<file path="config.mk">
export PLATFORM = asap7
export DESIGN_NAME = lane_clk_enable_gen
export DESIGN_NICKNAME = d
export VERILOG_FILES = /design/src/rtl/lane_clk_enable_gen_pkg.sv /design/src/rtl/lane_clk_enable_gen_phase_acc.sv /design/src/rtl/lane_clk_enable_gen.sv
export SDC_FILE = /design/constraint.sdc
export NUM_CORES = 1
export LEC_CHECK = 0
export BUFFER_PORTS_ARGS = -buffer_cell BUFx2_ASAP7_75t_R
export CAP_MARGIN = 20
export CORE_UTILIZATION = 45
export CORNER = TC
export DETAILED_ROUTE_END_ITERATION = 10
export PLACE_DENSITY = 0.63
export RECOVER_POWER = 25
export SLEW_MARGIN = 40
export SYNTH_ARGS = -nofsm -noshare
export SYNTH_HDL_FRONTEND = slang
export SYNTH_SLANG_ARGS = --single-unit
export TNS_END_PERCENT = 50
</file>
<file path="constraint.sdc">
# times in ps, capacitances in fF
create_clock -name local_clk -period 490 [get_ports local_clk]
set_input_delay 49 -clock local_clk [delete_from_list [all_inputs] [get_ports local_clk]]
set_output_delay 49 -clock local_clk [all_outputs]
set_load 3 [all_outputs]
</file>
<file path="src/rtl/lane_clk_enable_gen_pkg.sv">
// Shared mode/state types and phase-increment constants for lane_clk_enable_gen.
// Increments are derived from the accumulator width so that any ACC_W keeps the same rates.
package lane_clk_enable_gen_pkg;

    typedef enum logic [1:0] {
        GEN2 = 2'd0,
        GEN3 = 2'd1,
        GEN4 = 2'd2,
        PROG = 2'd3
    } gen_e;

    typedef enum logic [1:0] {
        IDLE  = 2'd0,
        PEND  = 2'd1,
        APPLY = 2'd2
    } state_e;

    // FSM-rate increments are tabulated at 24 bits and rescaled to the actual width.
    localparam int          REF_W            = 24;
    localparam logic [63:0] FSM_INC_GEN2_REF = 64'd2033603;
    localparam logic [63:0] FSM_INC_GEN3_REF = 64'd4067206;

    function automatic logic [63:0] scale_ref(input logic [63:0] v, input int acc_w);
        if (acc_w >= REF_W) begin
            return v << (acc_w - REF_W);
        end
        return v >> (REF_W - acc_w);
    endfunction

    // Lane rate: one strobe every 8 / 4 / 2 cycles.
    function automatic logic [63:0] lane_inc(input gen_e g, input int acc_w);
        case (g)
            GEN2:    return 64'd1 << (acc_w - 3);
            GEN3:    return 64'd1 << (acc_w - 2);
            default: return 64'd1 << (acc_w - 1);
        endcase
    endfunction

    // Symbol rate: lane rate scaled by 64/66 for the 128b/130b-less generations.
    function automatic logic [63:0] fsm_inc(input gen_e g, input int acc_w);
        case (g)
            GEN2:    return scale_ref(FSM_INC_GEN2_REF, acc_w);
            GEN3:    return scale_ref(FSM_INC_GEN3_REF, acc_w);
            default: return 64'd1 << (acc_w - 1);
        endcase
    endfunction

endpackage

</file>
<file path="src/rtl/lane_clk_enable_gen_phase_acc.sv">
// Phase accumulator with registered carry-out strobe; clear and hold both force
// the accumulator and strobe to zero for the next cycle.
module phase_acc
    import lane_clk_enable_gen_pkg::*;
#(
    parameter int ACC_W = 24
) (
    input  logic             clk,
    input  logic             rst_n,
    input  logic [ACC_W-1:0] inc,
    input  logic             clear,
    input  logic             hold,
    output logic             stb
);

    logic [ACC_W-1:0] acc_q;
    logic [ACC_W-1:0] acc_d;
    logic             stb_q;
    logic             stb_d;

    always_comb begin
        // NOTE: defaults first so every path assigns acc_d/stb_d and no latch is inferred.
        acc_d = '0;
        stb_d = 1'b0;
        if (!(clear || hold)) begin
            {stb_d, acc_d} = {1'b0, acc_q} + {1'b0, inc};
        end
    end

    // NOTE: non-blocking assignments so every flop samples pre-edge values together.
    always_ff @(posedge clk or negedge rst_n) begin
        if (!rst_n) begin
            acc_q <= '0;
            stb_q <= 1'b0;
        end else begin
            acc_q <= acc_d;
            stb_q <= stb_d;
        end
    end

    assign stb = stb_q;

endmodule

</file>
<file path="src/rtl/lane_clk_enable_gen.sv">
// Lane/symbol clock-enable generator: NUM_CH lane accumulators plus one FSM-rate
// accumulator, with a glitch-free mode switch aligned to an fsm_stb. Macro: PROG_INC_EN.
module lane_clk_enable_gen
    import lane_clk_enable_gen_pkg::*;
#(
    parameter int NUM_CH = 2,
    parameter int ACC_W  = 24
) (
    input  logic              local_clk,
    input  logic              rst,
    input  logic [1:0]        gen_sel,
    input  logic              sel_req,
    output logic              sel_ack,
    output logic              sel_busy,
    input  logic [NUM_CH-1:0] lane_disable,
`ifdef PROG_INC_EN
    input  logic [ACC_W-1:0]  prog_inc,
`endif
    output logic [NUM_CH-1:0] lane_stb,
    output logic              fsm_stb,
    output logic [1:0]        cur_gen
);

    localparam logic [ACC_W-1:0] LANE_INC_GEN2 = ACC_W'(lane_inc(GEN2, ACC_W));
    localparam logic [ACC_W-1:0] LANE_INC_GEN3 = ACC_W'(lane_inc(GEN3, ACC_W));
    localparam logic [ACC_W-1:0] LANE_INC_GEN4 = ACC_W'(lane_inc(GEN4, ACC_W));
    localparam logic [ACC_W-1:0] FSM_INC_GEN2  = ACC_W'(fsm_inc(GEN2, ACC_W));
    localparam logic [ACC_W-1:0] FSM_INC_GEN3  = ACC_W'(fsm_inc(GEN3, ACC_W));
    localparam logic [ACC_W-1:0] FSM_INC_GEN4  = ACC_W'(fsm_inc(GEN4, ACC_W));

    state_e           state_q,    state_d;
    gen_e             cur_gen_q,  cur_gen_d;
    gen_e             pend_gen_q, pend_gen_d;
    logic             sel_ack_q,  sel_ack_d;
    logic             sel_busy_q, sel_busy_d;

    gen_e             req_gen;
    logic [ACC_W-1:0] lane_inc_w;
    logic [ACC_W-1:0] fsm_inc_w;
    logic             fsm_stb_w;
    logic             apply_now;

    always_comb begin
`ifdef PROG_INC_EN
        req_gen = gen_e'(gen_sel);
`else
        req_gen = (gen_sel == 2'd3) ? GEN4 : gen_e'(gen_sel);
`endif
    end

    always_comb begin
        lane_inc_w = LANE_INC_GEN4;
        fsm_inc_w  = FSM_INC_GEN4;
        unique case (cur_gen_q)
            GEN2: begin
                lane_inc_w = LANE_INC_GEN2;
                fsm_inc_w  = FSM_INC_GEN2;
            end
            GEN3: begin
                lane_inc_w = LANE_INC_GEN3;
                fsm_inc_w  = FSM_INC_GEN3;
            end
            GEN4: begin
                lane_inc_w = LANE_INC_GEN4;
                fsm_inc_w  = FSM_INC_GEN4;
            end
            PROG: begin
`ifdef PROG_INC_EN
                lane_inc_w = prog_inc;
                fsm_inc_w  = prog_inc;
`else
                lane_inc_w = LANE_INC_GEN4;
                fsm_inc_w  = FSM_INC_GEN4;
`endif
            end
        endcase
    end

    // A stopped FSM accumulator never strobes, so a switch away from it applies at once.
    assign apply_now = (state_q == PEND) && (fsm_stb_w || (fsm_inc_w == '0));

    always_comb begin
        state_d    = state_q;
        cur_gen_d  = cur_gen_q;
        pend_gen_d = pend_gen_q;
        sel_ack_d  = 1'b0;
        sel_busy_d = sel_busy_q;
        unique case (state_q)
            PEND: begin
                if (apply_now) begin
                    state_d    = APPLY;
                    cur_gen_d  = pend_gen_q;
                    sel_ack_d  = 1'b1;
                    sel_busy_d = 1'b0;
                end
            end
            IDLE, APPLY: begin
                state_d    = IDLE;
                sel_busy_d = 1'b0;
                if (sel_req) begin
                    if (req_gen == cur_gen_q) begin
                        sel_ack_d = 1'b1;
                    end else begin
                        pend_gen_d = req_gen;
                        state_d    = PEND;
                        sel_busy_d = 1'b1;
                    end
                end
            end
            default: begin
                state_d    = IDLE;
                sel_busy_d = 1'b0;
            end
        endcase
    end

    always_ff @(posedge local_clk or negedge rst) begin
        if (!rst) begin
            state_q    <= IDLE;
            cur_gen_q  <= GEN2;
            pend_gen_q <= GEN2;
            sel_ack_q  <= 1'b0;
            sel_busy_q <= 1'b0;
        end else begin
            state_q    <= state_d;
            cur_gen_q  <= cur_gen_d;
            pend_gen_q <= pend_gen_d;
            sel_ack_q  <= sel_ack_d;
            sel_busy_q <= sel_busy_d;
        end
    end

    for (genvar i = 0; i < NUM_CH; i++) begin : g_lane
        phase_acc #(
            .ACC_W (ACC_W)
        ) u_lane_acc (
            .clk   (local_clk),
            .rst_n (rst),
            .inc   (lane_inc_w),
            .clear (apply_now),
            .hold  (lane_disable[i]),
            .stb   (lane_stb[i])
        );
    end

    phase_acc #(
        .ACC_W (ACC_W)
    ) u_fsm_acc (
        .clk   (local_clk),
        .rst_n (rst),
        .inc   (fsm_inc_w),
        .clear (apply_now),
        .hold  (1'b0),
        .stb   (fsm_stb_w)
    );

    assign fsm_stb  = fsm_stb_w;
    assign sel_ack  = sel_ack_q;
    assign sel_busy = sel_busy_q;
    assign cur_gen  = cur_gen_q;

endmodule

</file>
<file path="asap7_excerpts/config.mk">
# From asap7/config.mk (excerpt)
# A value set with ?= is a default, which the design's own settings replace.
export DONT_USE_CELLS          = *x1p*_ASAP7* *xp*_ASAP7*
export DONT_USE_CELLS          += SDF* ICG*
export IO_PLACER_H             ?= M4
export IO_PLACER_V             ?= M5
export MIN_ROUTING_LAYER       ?= M2
export MIN_CLK_ROUTING_LAYER   ?= M4
export MAX_ROUTING_LAYER       ?= M7
</file>
<file path="asap7_excerpts/tech.lef">
# From asap7/lef/asap7_tech_1x_201209.lef (excerpt)
LAYER M2
  TYPE ROUTING ;
  DIRECTION HORIZONTAL ;
  WIDTH 0.018 ;
  PITCH 0.045 0.036 ;
END M2
LAYER M3
  TYPE ROUTING ;
  DIRECTION VERTICAL ;
  PITCH 0.036 ;
  WIDTH 0.018 ;
END M3
LAYER M4
  TYPE ROUTING ;
  DIRECTION HORIZONTAL ;
  PITCH 0.048 ;
  WIDTH 0.024 ;
END M4
LAYER M5
  TYPE ROUTING ;
  DIRECTION VERTICAL ;
  PITCH 0.048 ;
  WIDTH 0.024 ;
END M5
LAYER M6
  TYPE ROUTING ;
  DIRECTION HORIZONTAL ;
  PITCH 0.064 ;
  WIDTH 0.032 ;
END M6
LAYER M7
  TYPE ROUTING ;
  DIRECTION VERTICAL ;
  PITCH 0.064 ;
  WIDTH 0.032 ;
  TYPE ROUTING ;
  DIRECTION VERTICAL ;
END M7
# From asap7/lef/asap7sc7p5t_28_R_1x_220121a.lef (excerpt)
SITE asap7sc7p5t
  CLASS CORE ;
  SIZE 0.054 BY 0.270 ;
END asap7sc7p5t
</file>
<file path="asap7_excerpts/setRC.tcl">
# From asap7/setRC.tcl (excerpt)
# kohm/um and fF/um, for estimates until the routed wires are extracted.
set_layer_rc -layer M2 -resistance 4.62311E-02 -capacitance 1.84542E-01
set_layer_rc -layer M3 -resistance 3.63251E-02 -capacitance 1.53955E-01
set_layer_rc -layer M4 -resistance 2.03083E-02 -capacitance 1.89434E-01
set_layer_rc -layer M5 -resistance 1.93005E-02 -capacitance 1.71593E-01
set_layer_rc -layer M6 -resistance 1.18619E-02 -capacitance 1.76146E-01
set_layer_rc -layer M7 -resistance 1.25311E-02 -capacitance 1.47030E-01
set_wire_rc -signal -resistance 3.23151E-02 -capacitance 1.73323E-01
set_wire_rc -clock -resistance 5.13971E-02 -capacitance 1.44549E-01
</file>
<file path="asap7_excerpts/cells.lib">
/* An excerpt, not the whole library; the values are those that the flow read. It holds, for a
   selection of cell families, the type with the most total area after synthesis of run 1. Some
   cells of the worst setup path after layout of run 1 are included. Some of that path's arcs have
   their delay table, in full. The other tables are samples, cut to their first index points. All
   files have the units and conditions of the first. Other cells, attributes and tables are omitted.
   */
/* asap7/lib/NLDM/asap7sc7p5t_SEQ_RVT_TT_nldm_220123.lib */
library (asap7sc7p5t_SEQ_RVT_TT_nldm_220123) {
  delay_model : table_lookup;
  capacitive_load_unit (1,ff);
  leakage_power_unit : "1pW";
  time_unit : "1ps";
  voltage_unit : "1V";
  nom_temperature : 25;
  nom_voltage : 0.7;
  operating_conditions (PVT_0P7V_25C) {
    process : 1;
    temperature : 25;
    voltage : 0.7;
  }
  power_lut_template (passive_power_template_7x1) {
    variable_1 : input_transition_time;
  }
  cell (DFFASRHQNx1_ASAP7_75t_R) {
    area : 0.37908;
    leakage_power () {
      value : 288.555;
    }
    pin (QN) {
      direction : output;
      function : "IQN";
    }
    pin (CLK) {
      direction : input;
      capacitance : 0.462899;
      rise_capacitance : 0.462899;
      fall_capacitance : 0.461096;
      internal_power () {
        when : "(!D * !RESETN * !SETN * !QN)";
        rise_power (passive_power_template_7x1) {
          index_1 ("5, 10, 20");
          values ( \
            "0.267014, 0.264108, 0.259228" \
          );
        }
      }
    }
    pin (D) {
      direction : input;
      capacitance : 0.561679;
      rise_capacitance : 0.561679;
      fall_capacitance : 0.558755;
    }
    pin (RESETN) {
      direction : input;
      capacitance : 0.73979;
      rise_capacitance : 0.73979;
      fall_capacitance : 0.737324;
    }
    pin (SETN) {
      direction : input;
      capacitance : 1.07945;
      rise_capacitance : 1.07724;
      fall_capacitance : 1.07945;
    }
    ff (IQN,IQNN) {
      clear : "!SETN";
      clocked_on : "CLK";
      next_state : "!D";
      preset : "!RESETN";
    }
  }
}
/* asap7/lib/NLDM/asap7sc7p5t_SIMPLE_RVT_TT_nldm_211120.lib.gz */
library (asap7sc7p5t_SIMPLE_RVT_TT_nldm_211120) {
  lu_table_template (delay_template_7x7_x1) {
    variable_1 : input_net_transition;
    variable_2 : total_output_net_capacitance;
  }
  cell (AND2x2_ASAP7_75t_R) {
    area : 0.08748;
    leakage_power () {
      value : 149.786;
    }
    pin (Y) {
      direction : output;
      function : "(A * B)";
    }
    pin (A) {
      direction : input;
      capacitance : 0.483326;
      rise_capacitance : 0.483326;
      fall_capacitance : 0.470103;
    }
    pin (B) {
      direction : input;
      capacitance : 0.526322;
      rise_capacitance : 0.526025;
      fall_capacitance : 0.526322;
    }
  }
  cell (NAND2x1_ASAP7_75t_R) {
    area : 0.08748;
    leakage_power () {
      value : 91.2355;
    }
    pin (Y) {
      direction : output;
      function : "(!A) + (!B)";
    }
    pin (A) {
      direction : input;
      capacitance : 0.990183;
      rise_capacitance : 0.990183;
      fall_capacitance : 0.953971;
    }
    pin (B) {
      direction : input;
      capacitance : 0.990331;
      rise_capacitance : 0.988843;
      fall_capacitance : 0.990331;
    }
  }
  cell (NOR2x1_ASAP7_75t_R) {
    area : 0.08748;
    pin (Y) {
      direction : output;
      function : "(!A * !B)";
      timing () {
        related_pin : "A";
        timing_sense : negative_unate;
        timing_type : combinational;
        cell_rise (delay_template_7x7_x1) {
          index_1 ("5, 10, 20, 40, 80, 160, 320");
          index_2 ("0.72, 1.44, 2.88, 5.76, 11.52, 23.04, 46.08");
          values ( \
            "9.49606, 12.3667, 18.0219, 29.2492, 51.6506, 96.4158, 185.878", \
            "11.0345, 13.9278, 19.6124, 30.8605, 53.2708, 98.0424, 187.542", \
            "13.4771, 16.6966, 22.4117, 33.688, 56.1423, 100.93, 190.424", \
            "16.7342, 20.6124, 27.3509, 39.1046, 61.6119, 106.296, 196.011", \
            "20.8504, 25.9927, 34.468, 48.3573, 72.3288, 116.989, 206.751", \
            "25.2769, 32.434, 43.7216, 61.7229, 90.5384, 138.6, 228.136", \
            "29.8446, 39.6717, 55.2448, 79.5158, 115.908, 174.668, 271.132" \
          );
        }
      }
    }
    pin (A) {
      direction : input;
      capacitance : 1.00136;
      rise_capacitance : 0.963743;
      fall_capacitance : 1.00136;
    }
    pin (B) {
      direction : input;
      capacitance : 1.01718;
      rise_capacitance : 1.01718;
      fall_capacitance : 1.01471;
    }
  }
  cell (OR5x1_ASAP7_75t_R) {
    area : 0.11664;
    pin (Y) {
      direction : output;
      function : "(A) + (B) + (C) + (D) + (E)";
      timing () {
        related_pin : "E";
        timing_sense : positive_unate;
        timing_type : combinational;
        cell_fall (delay_template_7x7_x1) {
          index_1 ("5, 10, 20, 40, 80, 160, 320");
          index_2 ("0.72, 1.44, 2.88, 5.76, 11.52, 23.04, 46.08");
          values ( \
            "45.4282, 49.9858, 57.2298, 69.0952, 89.6148, 127.793, 202.651", \
            "46.5301, 51.051, 58.3369, 70.1981, 90.7104, 128.885, 203.747", \
            "48.4148, 52.9409, 60.2208, 72.0801, 92.6114, 130.787, 205.631", \
            "51.6454, 56.1852, 63.4548, 75.3126, 95.836, 134.026, 208.878", \
            "56.4926, 61.1164, 68.4875, 80.4544, 101.062, 139.182, 214.048", \
            "62.7173, 67.5539, 75.1443, 87.3886, 108.389, 146.953, 221.826", \
            "71.0968, 76.2651, 84.3625, 97.1768, 118.579, 157.382, 232.573" \
          );
        }
      }
    }
    pin (A) {
      direction : input;
      capacitance : 0.516661;
      rise_capacitance : 0.516661;
      fall_capacitance : 0.515297;
    }
    pin (B) {
      direction : input;
      capacitance : 0.469667;
      rise_capacitance : 0.458156;
      fall_capacitance : 0.469667;
    }
    pin (C) {
      direction : input;
      capacitance : 0.468006;
      rise_capacitance : 0.456165;
      fall_capacitance : 0.468006;
    }
    pin (D) {
      direction : input;
      capacitance : 0.468636;
      rise_capacitance : 0.457041;
      fall_capacitance : 0.468636;
    }
    pin (E) {
      direction : input;
      capacitance : 0.505944;
      rise_capacitance : 0.493509;
      fall_capacitance : 0.505944;
    }
  }
  cell (XNOR2x2_ASAP7_75t_R) {
    area : 0.16038;
    leakage_power () {
      value : 236.537;
    }
    pin (Y) {
      direction : output;
      function : "(A * B) + (!A * !B)";
    }
    pin (A) {
      direction : input;
      capacitance : 0.972655;
      rise_capacitance : 0.968393;
      fall_capacitance : 0.972655;
    }
    pin (B) {
      direction : input;
      capacitance : 0.940348;
      rise_capacitance : 0.940348;
      fall_capacitance : 0.83577;
    }
  }
}
</file>
# After elaboration in Yosys (flattened, before gate mapping)
# Cells that the tools add are included.
# totals
reg_bits	83
in_bits	7
output_inout_bits	7
# classes
add_sub_neg	3
eq_ne	8
n_mux	21
bitwise	1
reduce_logical	11
# op_table
op	count
24-bit case mux with 3 select lines	2
24-bit by 24-bit adder with 25-bit output	3
24-bit two-way mux	3
24-bit zero test	1
1-bit two-way mux	11
2-bit equality test, second input constant	4
2-bit by 1-bit equality test with 1-bit output, second input constant	2
2-bit zero test	2
2-bit two-way mux	2
1-bit case mux with 2 select lines	2
2-bit case mux with 2 select lines	1
2-bit OR reduction	2
1-bit logical OR	3
3-bit AND reduction	1
2-bit equality test	1
2-bit by 1-bit inequality test with 1-bit output, second input constant	1
2-bit AND reduction	1
1-bit logical AND	1
1-bit NOT	1

# Depth between registers and ports, before layout
# Gate-level depths: netlist of run 1.
# logic_depth
ltp_word	8
depth_mapped	12

# Cells and area by module
# Synthesis of run 1 repeated with hierarchy kept, for this count alone.
# hier_totals
cells_unflattened	1026
hier_area_um2	133.422
# by_module_without_submodules
mod	n_inst	cells_per_inst	area_per_inst_um2
phase_acc at g_lane[0].u_lane_acc ...	2	329	42.982
phase_acc at u_fsm_acc	1	321	41.188
lane_clk_enable_gen	1	47	6.269

# Least setup slack after synthesis of run 1
# Ideal clock, no wire load.
# synth_path
path_kind	register -> register
startpoint	register cur_gen_q[1] (netlist: cur_gen[1])
endpoint	register u_fsm_acc.acc_q[23]
t_arrival_ps	419.5
path_slack_ps	51.6
stages_incl_launch_ff	13
n_path_buf	3
synth_period_minus_slack_ps	438.4
cell_sequence	DFFASRHQNx1 -> BUFx6f -> INVx1 -> BUFx2 -> BUFx2 -> NOR2x1 -> FAx1 -> OR4x1 -> MAJx2 -> OR5x1 -> OR5x1 -> AOI21x1 -> OA21x2
# synth_between
elab_chain_cells	7
# synth_rtl
item	line_no	rtl
from (decl)	lane_clk_enable_gen.sv:32	gen_e cur_gen_q, cur_gen_d;
from (signal assigned)	lane_clk_enable_gen.sv:126	cur_gen_q <= cur_gen_d;
2-bit equality test	lane_clk_enable_gen.sv:54	unique case (cur_gen_q)
2-bit OR reduction (no line)	--	
24-bit case mux with 3 select lines (*)	lane_clk_enable_gen.sv:54	
branches (longest 3 deep; another with 24-bit by 24-bit adder with 25-bit output)	--	
24-bit two-way mux (*)	lane_clk_enable_gen_phase_acc.sv:25	if (!(clear || hold)) begin
net u_fsm_acc.acc_d[23]	lane_clk_enable_gen_phase_acc.sv:17	logic [ACC_W-1:0] acc_d;
to (signal assigned)	lane_clk_enable_gen_phase_acc.sv:33	acc_q <= '0;
to (signal assigned)	lane_clk_enable_gen_phase_acc.sv:36	acc_q <= acc_d;
to (decl)	lane_clk_enable_gen_phase_acc.sv:16	logic [ACC_W-1:0] acc_q;
# Mark *: on every way through the listed nets, which the timed path passes. The select of a mux whose other input is x is not followed.
# A chain may end at the register's enable or synchronous reset.

# Worst setup path after layout of run 1
# Ends and elaborated chain as after synthesis.

# Cells and area after synthesis of run 1, for the excerpt's cell types
# synth_cell_usage
cell	count	total_area_um2
DFFASRHQNx1	40	15.163
XNOR2x2	20	3.208
AND2x2	29	2.537
NAND2x1	20	1.750
NOR2x1	12	1.050
OR5x1	5	0.583
types not in the excerpt (33)	177	18.327
all cells	303	42.617

# Worst setup path after layout of run 1, arc by arc
# Extracted parasitics: loads include the wires, and delays are computed at the effective capacitance, not at the whole load.
# layout_path_start
path_kind	register -> register
launch_clock_arrival_ps	54.6
# layout_path_arcs
cell	arc	edges	wire_delay_in_ps	input_slew_ps	fanout	load_cap_fF	arc_delay_ps
DFFASRHQNx1	CLK to QN	rise to rise	0.0	41.3	9	7.56	97.4
INVx1	A to Y	rise to fall	0.5	80.8	7	5.99	48.0
NOR2x1	A to Y	fall to rise	0.3	57.5	1	1.60	23.7
FAx1	CI to CON	rise to fall	0.1	25.4	2	1.63	26.1
OR4x1	A to Y	fall to fall	0.1	34.4	1	1.25	41.9
MAJx2	C to Y	fall to fall	0.2	18.2	3	2.71	34.1
OR5x1	D to Y	fall to fall	0.2	17.9	1	0.75	47.6
OR5x1	E to Y	fall to fall	0.1	16.1	2	1.91	54.5
AOI21x1	A1 to Y	fall to rise	0.1	25.8	1	0.66	13.8
OA21x2	A1 to Y	rise to rise	0.0	15.1	1	0.67	22.3
# layout_path_end
t_arrival_ps	465.6
t_required_ps	528.7
path_slack_ps	63.1

==> flow_metrics.tcl, run 1 <==
set metrics [dict create \
    core-area_sq_um 91.3 \
    multi_input_area_sq_um 24.9 \
    syn_inst 303 \
    wirelength_microns 745 \
    clk_latency_ps 55 \
    synthTopCellsByArea "DFFASRHQNx1 (36%), XNOR2x2 (7.5%), AND2x2 (6.0%)" \
    pre_cts_ws_ps 74.8 \
    ys_ff_latch 40 \
    end_kind "flop" \
    drc 0 \
    async_reset_ff_share_pct 100 \
    crit_type "reg -> reg" \
    die-area_sq_um 138 \
    grt_max_degree 41 \
    synth_cell_types 39 \
    wl_m3_microns 367 \
    synth_seq_area_share_pct 35.6 \
    grt_use_total_pct 6.93 \
    postRouteAntennaNets 0 \
    hold_slack_ps 1.61 \
    regArea_sq_um 15.2 \
    io_pins 14 \
    dpl.hpwl_microns 541 \
    wire_per_inst_microns 1.75 \
    final.min_clock_period_ps 427 \
    synth.avg_cell_area_sq_um 0.141 \
    synth_common_cells "DFFASRHQNx1 (40), AND2x2 (29), INVx1 (25)" \
    die_h_microns 11.7 \
    routed-via-count 2815 \
    synth_top_area_share_pct 35.6 \
    synth.largest_area_cell "DFFASRHQNx1" \
    row_count 35 \
    drive_gt1_share_pct 35.8 \
    dr_wl_m4_microns 39 \
    grt-ovfl-total 0 \
    rsz0062_at_grt "no" \
    port_buffers 13 \
    wl_m2_microns 327 \
    grt_pass1_wl_microns 1240 \
    maxCapViolations 0 \
    worst_pin_slew_ps 147 \
    ctsLongestPathBuffers 2 \
    outcome "completed" \
    htree_levels 2 \
    nets 363 \
    cts_made_buffers 5 \
    fp.dieW_microns 11.7 \
    synth-warning-count 1 \
    syn_area_sq_um 42.6 \
    worst_hold_path_type "in -> async" \
    r2r_slack_ps 63 \
    required_ps 529 \
    setup_tns_ps 0 \
    area_growth_pct 11.5 \
    r2r_start "cur_gen[1]" \
    peakVddDrop_uv 3930 \
    r2r_cells 9 \
    path_clk_slew_ps 41 \
    clock_skew_ps 5.93 \
    clockRootBuffer "BUFx2" \
    diodes 0 \
    first_iter_violations 83 \
    cts_tree "done" \
    power.total_w 0.000802 \
    drv_slew 0 \
    pwr_density_cell_nw_per_um2 16900 \
    fin_ws_ps 63.1 \
    initial_utilization_pct 46.7 \
    worstPathMaxFanout 9 \
    fillers 498 \
    fin_crit_sh_pct 87.1 \
    routed.top_layer "M5" \
    hold_viol_final 0 \
    start_kind "flop" \
    power.leakage_nw 30.0 \
    relSlewSlack_pct 54.0 \
    fmax_mhz 2340 \
    cts.sinks 40 \
    vias_per_cell 6.62 \
    yosysMostFrequentCell "DFFASRHQNx1" \
    cts-resized-gates 0 \
    gp_congestion 0.604 \
    drtPass1Iterations 3 \
    grt_pass1_vias 2551 \
    ys.flop_type "DFFASRHQNx1" \
    cp.arrival_ps 466 \
    r2r_end "u_fsm_acc.acc_q[23]" \
    setup_viol_count_final 0 \
]
[worst max-delay path: stages (launching register included)]
cell,delay [ps]
DFFASRHQNx1,97
INVx1,48
NOR2x1,24
FAx1,26
OR4x1,42
MAJx2,34
OR5x1,48
OR5x1,55
AOI21x1,14
OA21x2,22
[worst max-delay path by stage]
stage          startpoint                   to  depth (start not counted)  slack (ps)
3_5_place_dp   cur_gen[1]  u_fsm_acc.acc_q[23]                          9          75
6_report       cur_gen[1]  u_fsm_acc.acc_q[23]                          9          63
3_3_place_gp   cur_gen[1]  u_fsm_acc.acc_q[23]                          9          80
4_1_cts        cur_gen[1]  u_fsm_acc.acc_q[23]                          9          63
2_1_floorplan  cur_gen[1]  u_fsm_acc.acc_q[23]                         12          52
5_1_grt        cur_gen[1]  u_fsm_acc.acc_q[23]                          9          50
[state kept, by name (all words and copies together), names as in the netlist]
register and count:
u_fsm_acc.acc_q 24, g_lane.u_lane_acc.acc_q 6, cur_gen 2, g_lane.u_lane_acc.stb 2
pend_gen_q 2, sel_ack 1, sel_busy 1, state_q 1
u_fsm_acc.stb 1
[cells by family after synthesis]
logic type | share of synthesized area [%]
compound gates | 18.9
other cells | 0.103
simple gates | 25.9
xor+xnor | 12.1
flops | 35.6
fa+ha+maj | 1.57
buf+inv | 5.92
[cell usage in the layout (no fill, tap or decap), types with 4 or more instances in the layout]
| master | synthesis | layout |
|---|---|---|
| AND2x2 | 29 | 29 |
| AND3x1 | 18 | 18 |
| AO21x1 | 16 | 16 |
| AOI211x1 | 4 | 4 |
| AOI21x1 | 6 | 6 |
| BUFx2 | 12 | 20 |
| BUFx3 | 3 | 6 |
| DFFASRHQNx1 | 40 | 40 |
| INVx1 | 25 | 25 |
| NAND2x1 | 20 | 20 |
| NOR2x1 | 12 | 12 |
| NOR3x1 | 5 | 5 |
| OA211x2 | 6 | 6 |
| OA21x2 | 17 | 17 |
| OAI21x1 | 11 | 11 |
| OR3x1 | 11 | 11 |
| OR5x1 | 5 | 5 |
| TIEHIx1 | 1 | 40 |
| XNOR2x2 | 20 | 20 |
| XOR2x2 | 11 | 11 |
[layout make-up]
type,count,share of cell area [%]
well taps,70,4.30
repair buffers,22,3.90
clock inverters,2,0.338
inverters,25,2.30
flip-flops and latches,40,31.9
tie cells,40,3.68
multi-input cells,220,52.4
clock buffers,6,1.20
[layer usage]
metal | global-route usage, % | vias to the layer above
M1 | - | 1082
M2 | 16.9 | 1612
M3 | 14.0 | 109
M4 | 1.62 | 12
M5 | 1.16 | 0
M6 | 0 | 0
M7 | 0 | -
[report_power, final]
part | total [W] | switching [W] | internal [W]
logic | 0.000518 | 0.000229 | 0.000289
clock network | 0.0000553 | 0.0000344 | 0.0000208
registers | 0.000229 | 0.0000661 | 0.000163
[timing repair]
action / 4_1_cts / 5_1_grt
hold buffers: 0 / 1
endpoints found under the hold margin: 0 / 10
setup buffers: 0 / 0
endpoints found under the setup margin: 0 / 0
[through the flow]
stage,instance area (sq um),std cells,utilization (%)
after floorplan,44.3,342,-
after global placement,46.4,414,50.8
after detailed placement,46.4,414,50.8
after CTS,47.1,422,51.6
after global routing,47.5,425,52.0
final,47.5,425,52.0
(Power assumes the default switching activity.)
==> inputs of run 2 (changes only) <==
--- a/config.mk
+++ b/config.mk
@@ -7,10 +7,12 @@
 export LEC_CHECK = 0
 export BUFFER_PORTS_ARGS = -buffer_cell BUFx2_ASAP7_75t_R
 export CAP_MARGIN = 20
-export CORE_UTILIZATION = 45
+export CELL_PAD_IN_SITES_DETAIL_PLACEMENT = 1
+export CELL_PAD_IN_SITES_GLOBAL_PLACEMENT = 2
+export CORE_UTILIZATION = 43
 export CORNER = TC
 export DETAILED_ROUTE_END_ITERATION = 10
-export PLACE_DENSITY = 0.63
+export PLACE_DENSITY = 0.82
 export RECOVER_POWER = 25
 export SLEW_MARGIN = 40
 export SYNTH_ARGS = -nofsm -noshare
==> run 2 against run 1 <==
Net effect: fmax shrank 1.9%; global-route usage up 0.20 points; design area is 0.25% higher; largest power group unchanged; clock power fell by 7.1%; critical path depth unchanged; largest cell class unchanged; flip-flop and latch count did not move; register-to-register slack got worse by 8 ps; die area grew 3.9%.
==> flow_metrics.tcl, run 2 (synthesis results as in run 1) <==
set metrics [dict create \
    clkPwrFrac_pct 6.4 \
    critical-path-top-delay-family "simple AND/OR/NAND/NOR gates" \
    start_kind "flop" \
    p_switching_w 0.000334 \
    die_h_microns 12.0 \
    worst_pin_slew_ps 145 \
    ctsLongestPathBuffers 2 \
    power.leakage_nw 30.0 \
    cts.sinks 40 \
    drv_slew 0 \
    maxCapViolations 0 \
    cpPeakStageDelay_ps 98 \
    wirelength_microns 803 \
    io_pins 14 \
    regMostFlops "u_fsm_acc.acc_q" \
    core-area_sq_um 96.1 \
    setup_viol_count_final 0 \
    dpl.hpwl_microns 592 \
    cts_made_buffers 5 \
    wl_m3_microns 423 \
    drtPass1Iterations 3 \
    clk_latency_ps 57 \
    worst_hold_path_type "in -> reg" \
    final.min_clock_period_ps 435 \
    path_cells "INVx1 > NOR2x1 > FAx1 > OR4x1 > MAJx2 > OR5x1 > OR5x1 > AOI21x1 > OA21x2" \
    drc 0 \
    clockRootBuffer "BUFx2" \
    peakVddDrop_uv 3590 \
    drive_gt1_share_pct 36.1 \
    grt_max_degree 41 \
    initial_utilization_pct 44.4 \
    critPathSlowestCell "DFFASRHQNx1" \
    vias_per_cell 6.53 \
    area_growth_pct 11.8 \
    routed.top_layer "M5" \
    cts_setup_buffers 0 \
    relSlewSlack_pct 54.8 \
    fmax_mhz 2300 \
    fp.dieW_microns 12.0 \
    critPathBufInv 1 \
    largest_reg_flops 24 \
    internal_power_w 0.000466 \
    fin_crit_sh_pct 88.8 \
    postRouteAntennaNets 0 \
    htree_levels 2 \
    wl_m2_microns 333 \
    die-area_sq_um 143 \
    p_seq_share_pct 28.6 \
    setup_tns_ps 0 \
    power.total_w 0.000800 \
    required_ps 529 \
    outcome "completed" \
    layout_top_registers "u_fsm_acc.acc_q x24, g_lane.u_lane_acc.acc_q x6" \
    cp.arrival_ps 474 \
    grt_use_total_pct 7.13 \
    routed-via-count 2803 \
    dr_wl_m4_microns 32 \
    grt_pass1_wl_microns 1290 \
    end_kind "flop" \
    rsz0062_at_grt "no" \
    cts_tree "done" \
    port_buffers 13 \
    nets 365 \
    hold_slack_ps 4.46 \
    worstPathMaxFanout 10 \
    diodes 0 \
    cpMostUsedCell "OR5x1" \
    layout_common_cells "DFFASRHQNx1 (40), TIEHIx1 (40), AND2x2 (29)" \
    crit_type "reg -> reg" \
    row_count 36 \
    grt-ovfl-total 0 \
    hold_viol_final 0 \
    post-route-util_pct 49.6 \
    first_iter_violations 84 \
    gp_congestion 0.531 \
    power.share.switching_pct 41.7 \
    path_clk_slew_ps 46 \
    wire_per_inst_microns 1.87 \
    grt_pass1_vias 2644 \
    clock_skew_ps 7.14 \
    combPwrFrac_pct 65.0 \
    pwr_density_cell_nw_per_um2 16800 \
]
[run 2: cell types whose count changed in the layout (fill, tap and decap cells not counted)]
cell | before | now
BUFx10 | 1 | 0
BUFx2 | 20 | 22
INVx6 | 0 | 1
[run 2: worst paths after layout]
check | start | to | slack [ps] | cells after the start
max in group asynchronous | rst | u_fsm_acc.acc_q[17] | 356 | 5
worst max-delay path | cur_gen[1] | u_fsm_acc.acc_q[23] | 55 | 9
worst max register to register | cur_gen[1] | u_fsm_acc.acc_q[23] | 55 | 9
min in group asynchronous | rst | u_fsm_acc.acc_q[7] | 15 | 3
worst min-delay path | lane_disable[1] | g_lane[1].u_lane_acc.stb | 4 | 3
worst min register to register | u_fsm_acc.acc_q[14] | u_fsm_acc.acc_q[14] | 61 | 1
[run 2: what timing repair did]
item | 4_1_cts | 5_1_grt
resized for setup | 0 | 0
endpoints found under the setup margin | 0 | 0
hold endpoints to repair | 0 | 9
hold buffers | 0 | 3
[run 2: tightest hold or removal path: stages]
cell and delay (ps):
BUFx2 15, OR4x1 14, INVx1 6
[run 2: metal layers]
layer / GRT usage [%] / vias to the layer above
M7: 0 / -
M3: 15.2 / 70
M4: 1.41 / 14
M1: - / 1086
M2: 16.6 / 1633
M6: 0 / 0
M5: 1.34 / 0
[run 2: final cells by class]
cell class | instances | area, sq um
fill | 673 | 48.4
multi-input combinational | 220 | 24.9
sequential | 40 | 15.2
tap | 72 | 2.10
timing repair buffer | 24 | 2.00
tie | 40 | 1.75
inverter | 25 | 1.09
clock buffer | 5 | 0.365
clock inverter | 3 | 0.277
[run 2: power by group through the flow]
stage / clock network (W) / logic [W] / registers [W]
floorplan: 0 / 0.000494 / 0.000212
global placement: 0 / 0.000517 / 0.000233
detailed placement: 0 / 0.000519 / 0.000233
CTS: 0.0000525 / 0.000522 / 0.000230
global route: 0.0000543 / 0.000545 / 0.000234
finish: 0.0000514 / 0.000520 / 0.000229
[run 2: metrics by stage]
stage	instance area, sq um	std cells	setup WS, ps
4_1_cts	47.1	424	54.2
5_1_grt	47.6	429	43.5
3_3_place_gp	46.5	416	76.5
2_1_floorplan	44.3	342	51.6
6_report	47.6	429	55.1
3_5_place_dp	46.5	416	66.6
==> inputs of run 3 (changes only) <==
--- a/config.mk
+++ b/config.mk
@@ -9,13 +9,15 @@
 export CAP_MARGIN = 20
 export CELL_PAD_IN_SITES_DETAIL_PLACEMENT = 1
 export CELL_PAD_IN_SITES_GLOBAL_PLACEMENT = 2
-export CORE_UTILIZATION = 43
+export CORE_UTILIZATION = 44
 export CORNER = TC
 export DETAILED_ROUTE_END_ITERATION = 10
-export PLACE_DENSITY = 0.82
+export PLACE_DENSITY_LB_ADDON = 0.1
 export RECOVER_POWER = 25
 export SLEW_MARGIN = 40
 export SYNTH_ARGS = -nofsm -noshare
 export SYNTH_HDL_FRONTEND = slang
+export SYNTH_HIERARCHICAL = 1
+export SYNTH_MINIMUM_KEEP_SIZE = 0
 export SYNTH_SLANG_ARGS = --single-unit
 export TNS_END_PERCENT = 50
==> run 3 against run 2 <==
Net effect: die area rose to 2.6 times the previous value; count of clock-buffer cells in the layout rose by 9; worst setup slack improved by 16 ps; register-to-register slack improved by 16 ps; worst hold slack improved by 17 ps; critical path depth rose by 1; largest power group unchanged.
==> flow_metrics.tcl, run 3 <==
set metrics [dict create \
    final_cells 1444 \
    synth_top_area_share_pct 23.3 \
    fillers 2225 \
    clock_skew_ps 4.59 \
    row_count 64 \
    wirelength_microns 2690 \
    synthSimpleGateAreaFrac_pct 26.2 \
    cpPeakStageDelay_ps 84 \
    die-area_sq_um 377 \
    ctsLongestPathBuffers 2 \
    synth_cell_types 47 \
    cts-resized-gates 0 \
    fmax_mhz 2390 \
    diodes 0 \
    drive_gt1_share_pct 36.8 \
    port_buffers 13 \
    clkPwrFrac_pct 7.7 \
    nets 1322 \
    initial_utilization_pct 44.5 \
    grt_pass1_vias 8968 \
    maxCapViolations 0 \
    wire_per_inst_microns 1.86 \
    vias_per_cell 6.50 \
    grt_max_degree 66 \
    critPathSlowestCell "DFFASRHQNx1" \
    required_ps 552 \
    grt_pass1_wl_microns 4360 \
    ys_ff_latch 82 \
    worstPathMaxFanout 18 \
    largest_reg_flops 48 \
    cp.arrival_ps 481 \
    gp_congestion 0.563 \
    relSlewSlack_pct 53.7 \
    final.min_clock_period_ps 419 \
    grt_use_total_pct 8.82 \
    path_clk_slew_ps 25 \
    top_usage_layer "M2" \
    io_pins 14 \
    synth-warning-count 35 \
    dpl.cell_count 1424 \
    worst_hold_path_type "in -> async" \
    routed-via-count 9386 \
    cts_tree "done" \
    fin_crit_sh_pct 85.5 \
    hold_viol_final 0 \
    synth_common_cells "AND2x2 (139), INVx1 (109), XNOR2x2 (92)" \
    power.leakage_nw 106 \
    core-area_sq_um 300 \
    cts.sinks 82 \
    setup_viol_count_final 0 \
    holdBufCountCts 0 \
    layout_top_registers "g_lane.u_lane_acc/acc_q x48, u_fsm_acc/acc_q x24" \
    grtUsagem4_pct 1.16 \
    clk_latency_ps 67 \
    dpl.hpwl_microns 2150 \
    drc 0 \
    cts_setup_buffers 0 \
    synth.largest_area_cell "DFFASRHQNx1" \
    use_m2_pct 20.5 \
    crit_type "reg -> reg" \
    power.total_w 0.00175 \
    outcome "completed" \
    area_growth_pct 13.5 \
    clockRootBuffer "BUFx4" \
    pwr_density_cell_nw_per_um2 11600 \
    m3_usage_pct 19.4 \
    start_kind "flop" \
    syn_inst 1026 \
    path_cells "AND2x6 > AND2x4 > FAx1 > NAND2x1 > OA211x2 > OA21x2 > OR2x2 > AOI221x1 > XNOR2x2 > AND2x2" \
    fp.dieW_microns 19.4 \
    post-route-util_pct 50.6 \
    grt-ovfl-total 0 \
    synthTopCellsByArea "DFFASRHQNx1 (23%), XNOR2x2 (11%), AND2x2 (9.1%)" \
    synth.avg_cell_area_sq_um 0.130 \
    first_iter_violations 192 \
    power.share.switching_pct 45.0 \
    cts_made_buffers 9 \
    synth_comb_area_leader "compound AO/OA/AOI/OAI gates" \
    internal_power_w 0.000965 \
    synth_compound_area_share_pct 27.6 \
    synth_seq_area_share_pct 23.3 \
    worst_pin_slew_ps 148 \
    r2r_slack_ps 71 \
    p_seq_share_pct 20.2 \
    async_reset_ff_share_pct 100 \
    die_h_microns 19.4 \
    synth-xor-area-share_pct 13.8 \
    combPwrFrac_pct 72.1 \
    drtPass1Iterations 4 \
    layout_commonest_cell "TIELOx1" \
    synthAdderAreaFrac_pct 4.41 \
    syn_area_sq_um 133 \
    dpl_cell_area_sq_um 149 \
    p_switching_w 0.000789 \
    design_area_sq_um 151 \
    yosysMostFrequentCell "AND2x2" \
    rsz0062_at_grt "no" \
    end_kind "flop" \
    postRouteAntennaNets 0 \
    ys.flop_type "DFFASRHQNx1" \
    layout_common_cells "TIELOx1 (185), AND2x2 (137), INVx1 (109)" \
    drv_slew 0 \
    regMostFlops "g_lane.u_lane_acc/acc_q" \
    htree_levels 3 \
    peakVddDrop_uv 2480 \
]
==> run 3: critical path: cells and delay by family (launching register included) <==
kind,cells,cell delay [ps]
and+or+nand+nor,5,135
AOI/OAI and AO/OA,3,105
DFF,1,84
xor gates and xnor gates,1,44
adders and majority gates,1,42
==> run 3: stage by stage <==
step	setup WS (ps)	hold slack, ps	TNS (ps)
after global placement	78.3	72.8	0
after CTS	71.9	11.1	0
after floorplan	-30.3	27.8	-173
after detailed placement	75.2	73.2	0
after global routing	57.5	19.5	0
final	70.9	21.7	0
==> run 3: kinds of logic (layout without fill, tap and decap cells) <==
kind of cell,after synthesis,after routing
buffers and inverters,127,155
adders and majority gates,43,43
xor gates and xnor gates,114,114
other,5,267
and+or+nand+nor,371,371
DFF,82,82
AOI/OAI and AO/OA,284,284
==> run 3: area by class of cell <==
type	instances	area, sq um	share of cell area (%)
well taps	128	3.73	2.46
inverters	115	5.12	3.38
flip-flops and latches	82	31.1	20.5
multi-input cells	812	96.2	63.5
repair buffers	25	1.92	1.27
tie cells	267	11.7	7.71
clock buffers	14	1.65	1.09
clock inverters	1	0.0729	0.0481
==> run 3: power groups by stage <==
stage / clock (W) / combinational (W) / sequential (W)
finish: 0.000135 / 0.00126 / 0.000354
global route: 0.000143 / 0.00133 / 0.000361
CTS: 0.000138 / 0.00125 / 0.000355
detailed placement: 0 / 0.00124 / 0.000361
global placement: 0 / 0.00124 / 0.000359
floorplan: 0 / 0.00113 / 0.000362
==> run 3: metal layers <==
metal | vias up | part of all wire [%] | wire length (microns)
M2 | 5335 | 43 | 1150
M6 | 0 | 0 | 0
M1 | 3822 | - | -
M5 | 0 | 0.82 | 22
M3 | 215 | 53 | 1420
M7 | - | 0 | 0
M4 | 14 | 3.7 | 99
==> run 3: final timing paths <==
path / startpoint / to / cells past startpoint
worst max-delay path: cur_gen[0] / u_fsm_acc/acc_q[14] / 10
worst min-delay path: rst / u_fsm_acc/acc_q[23] / 3
worst max register to register: cur_gen[0] / u_fsm_acc/acc_q[14] / 10
worst min register to register: u_fsm_acc/stb / state_q[1] / 2
max in group asynchronous: rst / g_lane[0].u_lane_acc/acc_q[1] / 5
min in group local_clk: lane_disable[1] / g_lane[1].u_lane_acc/acc_q[1] / 3
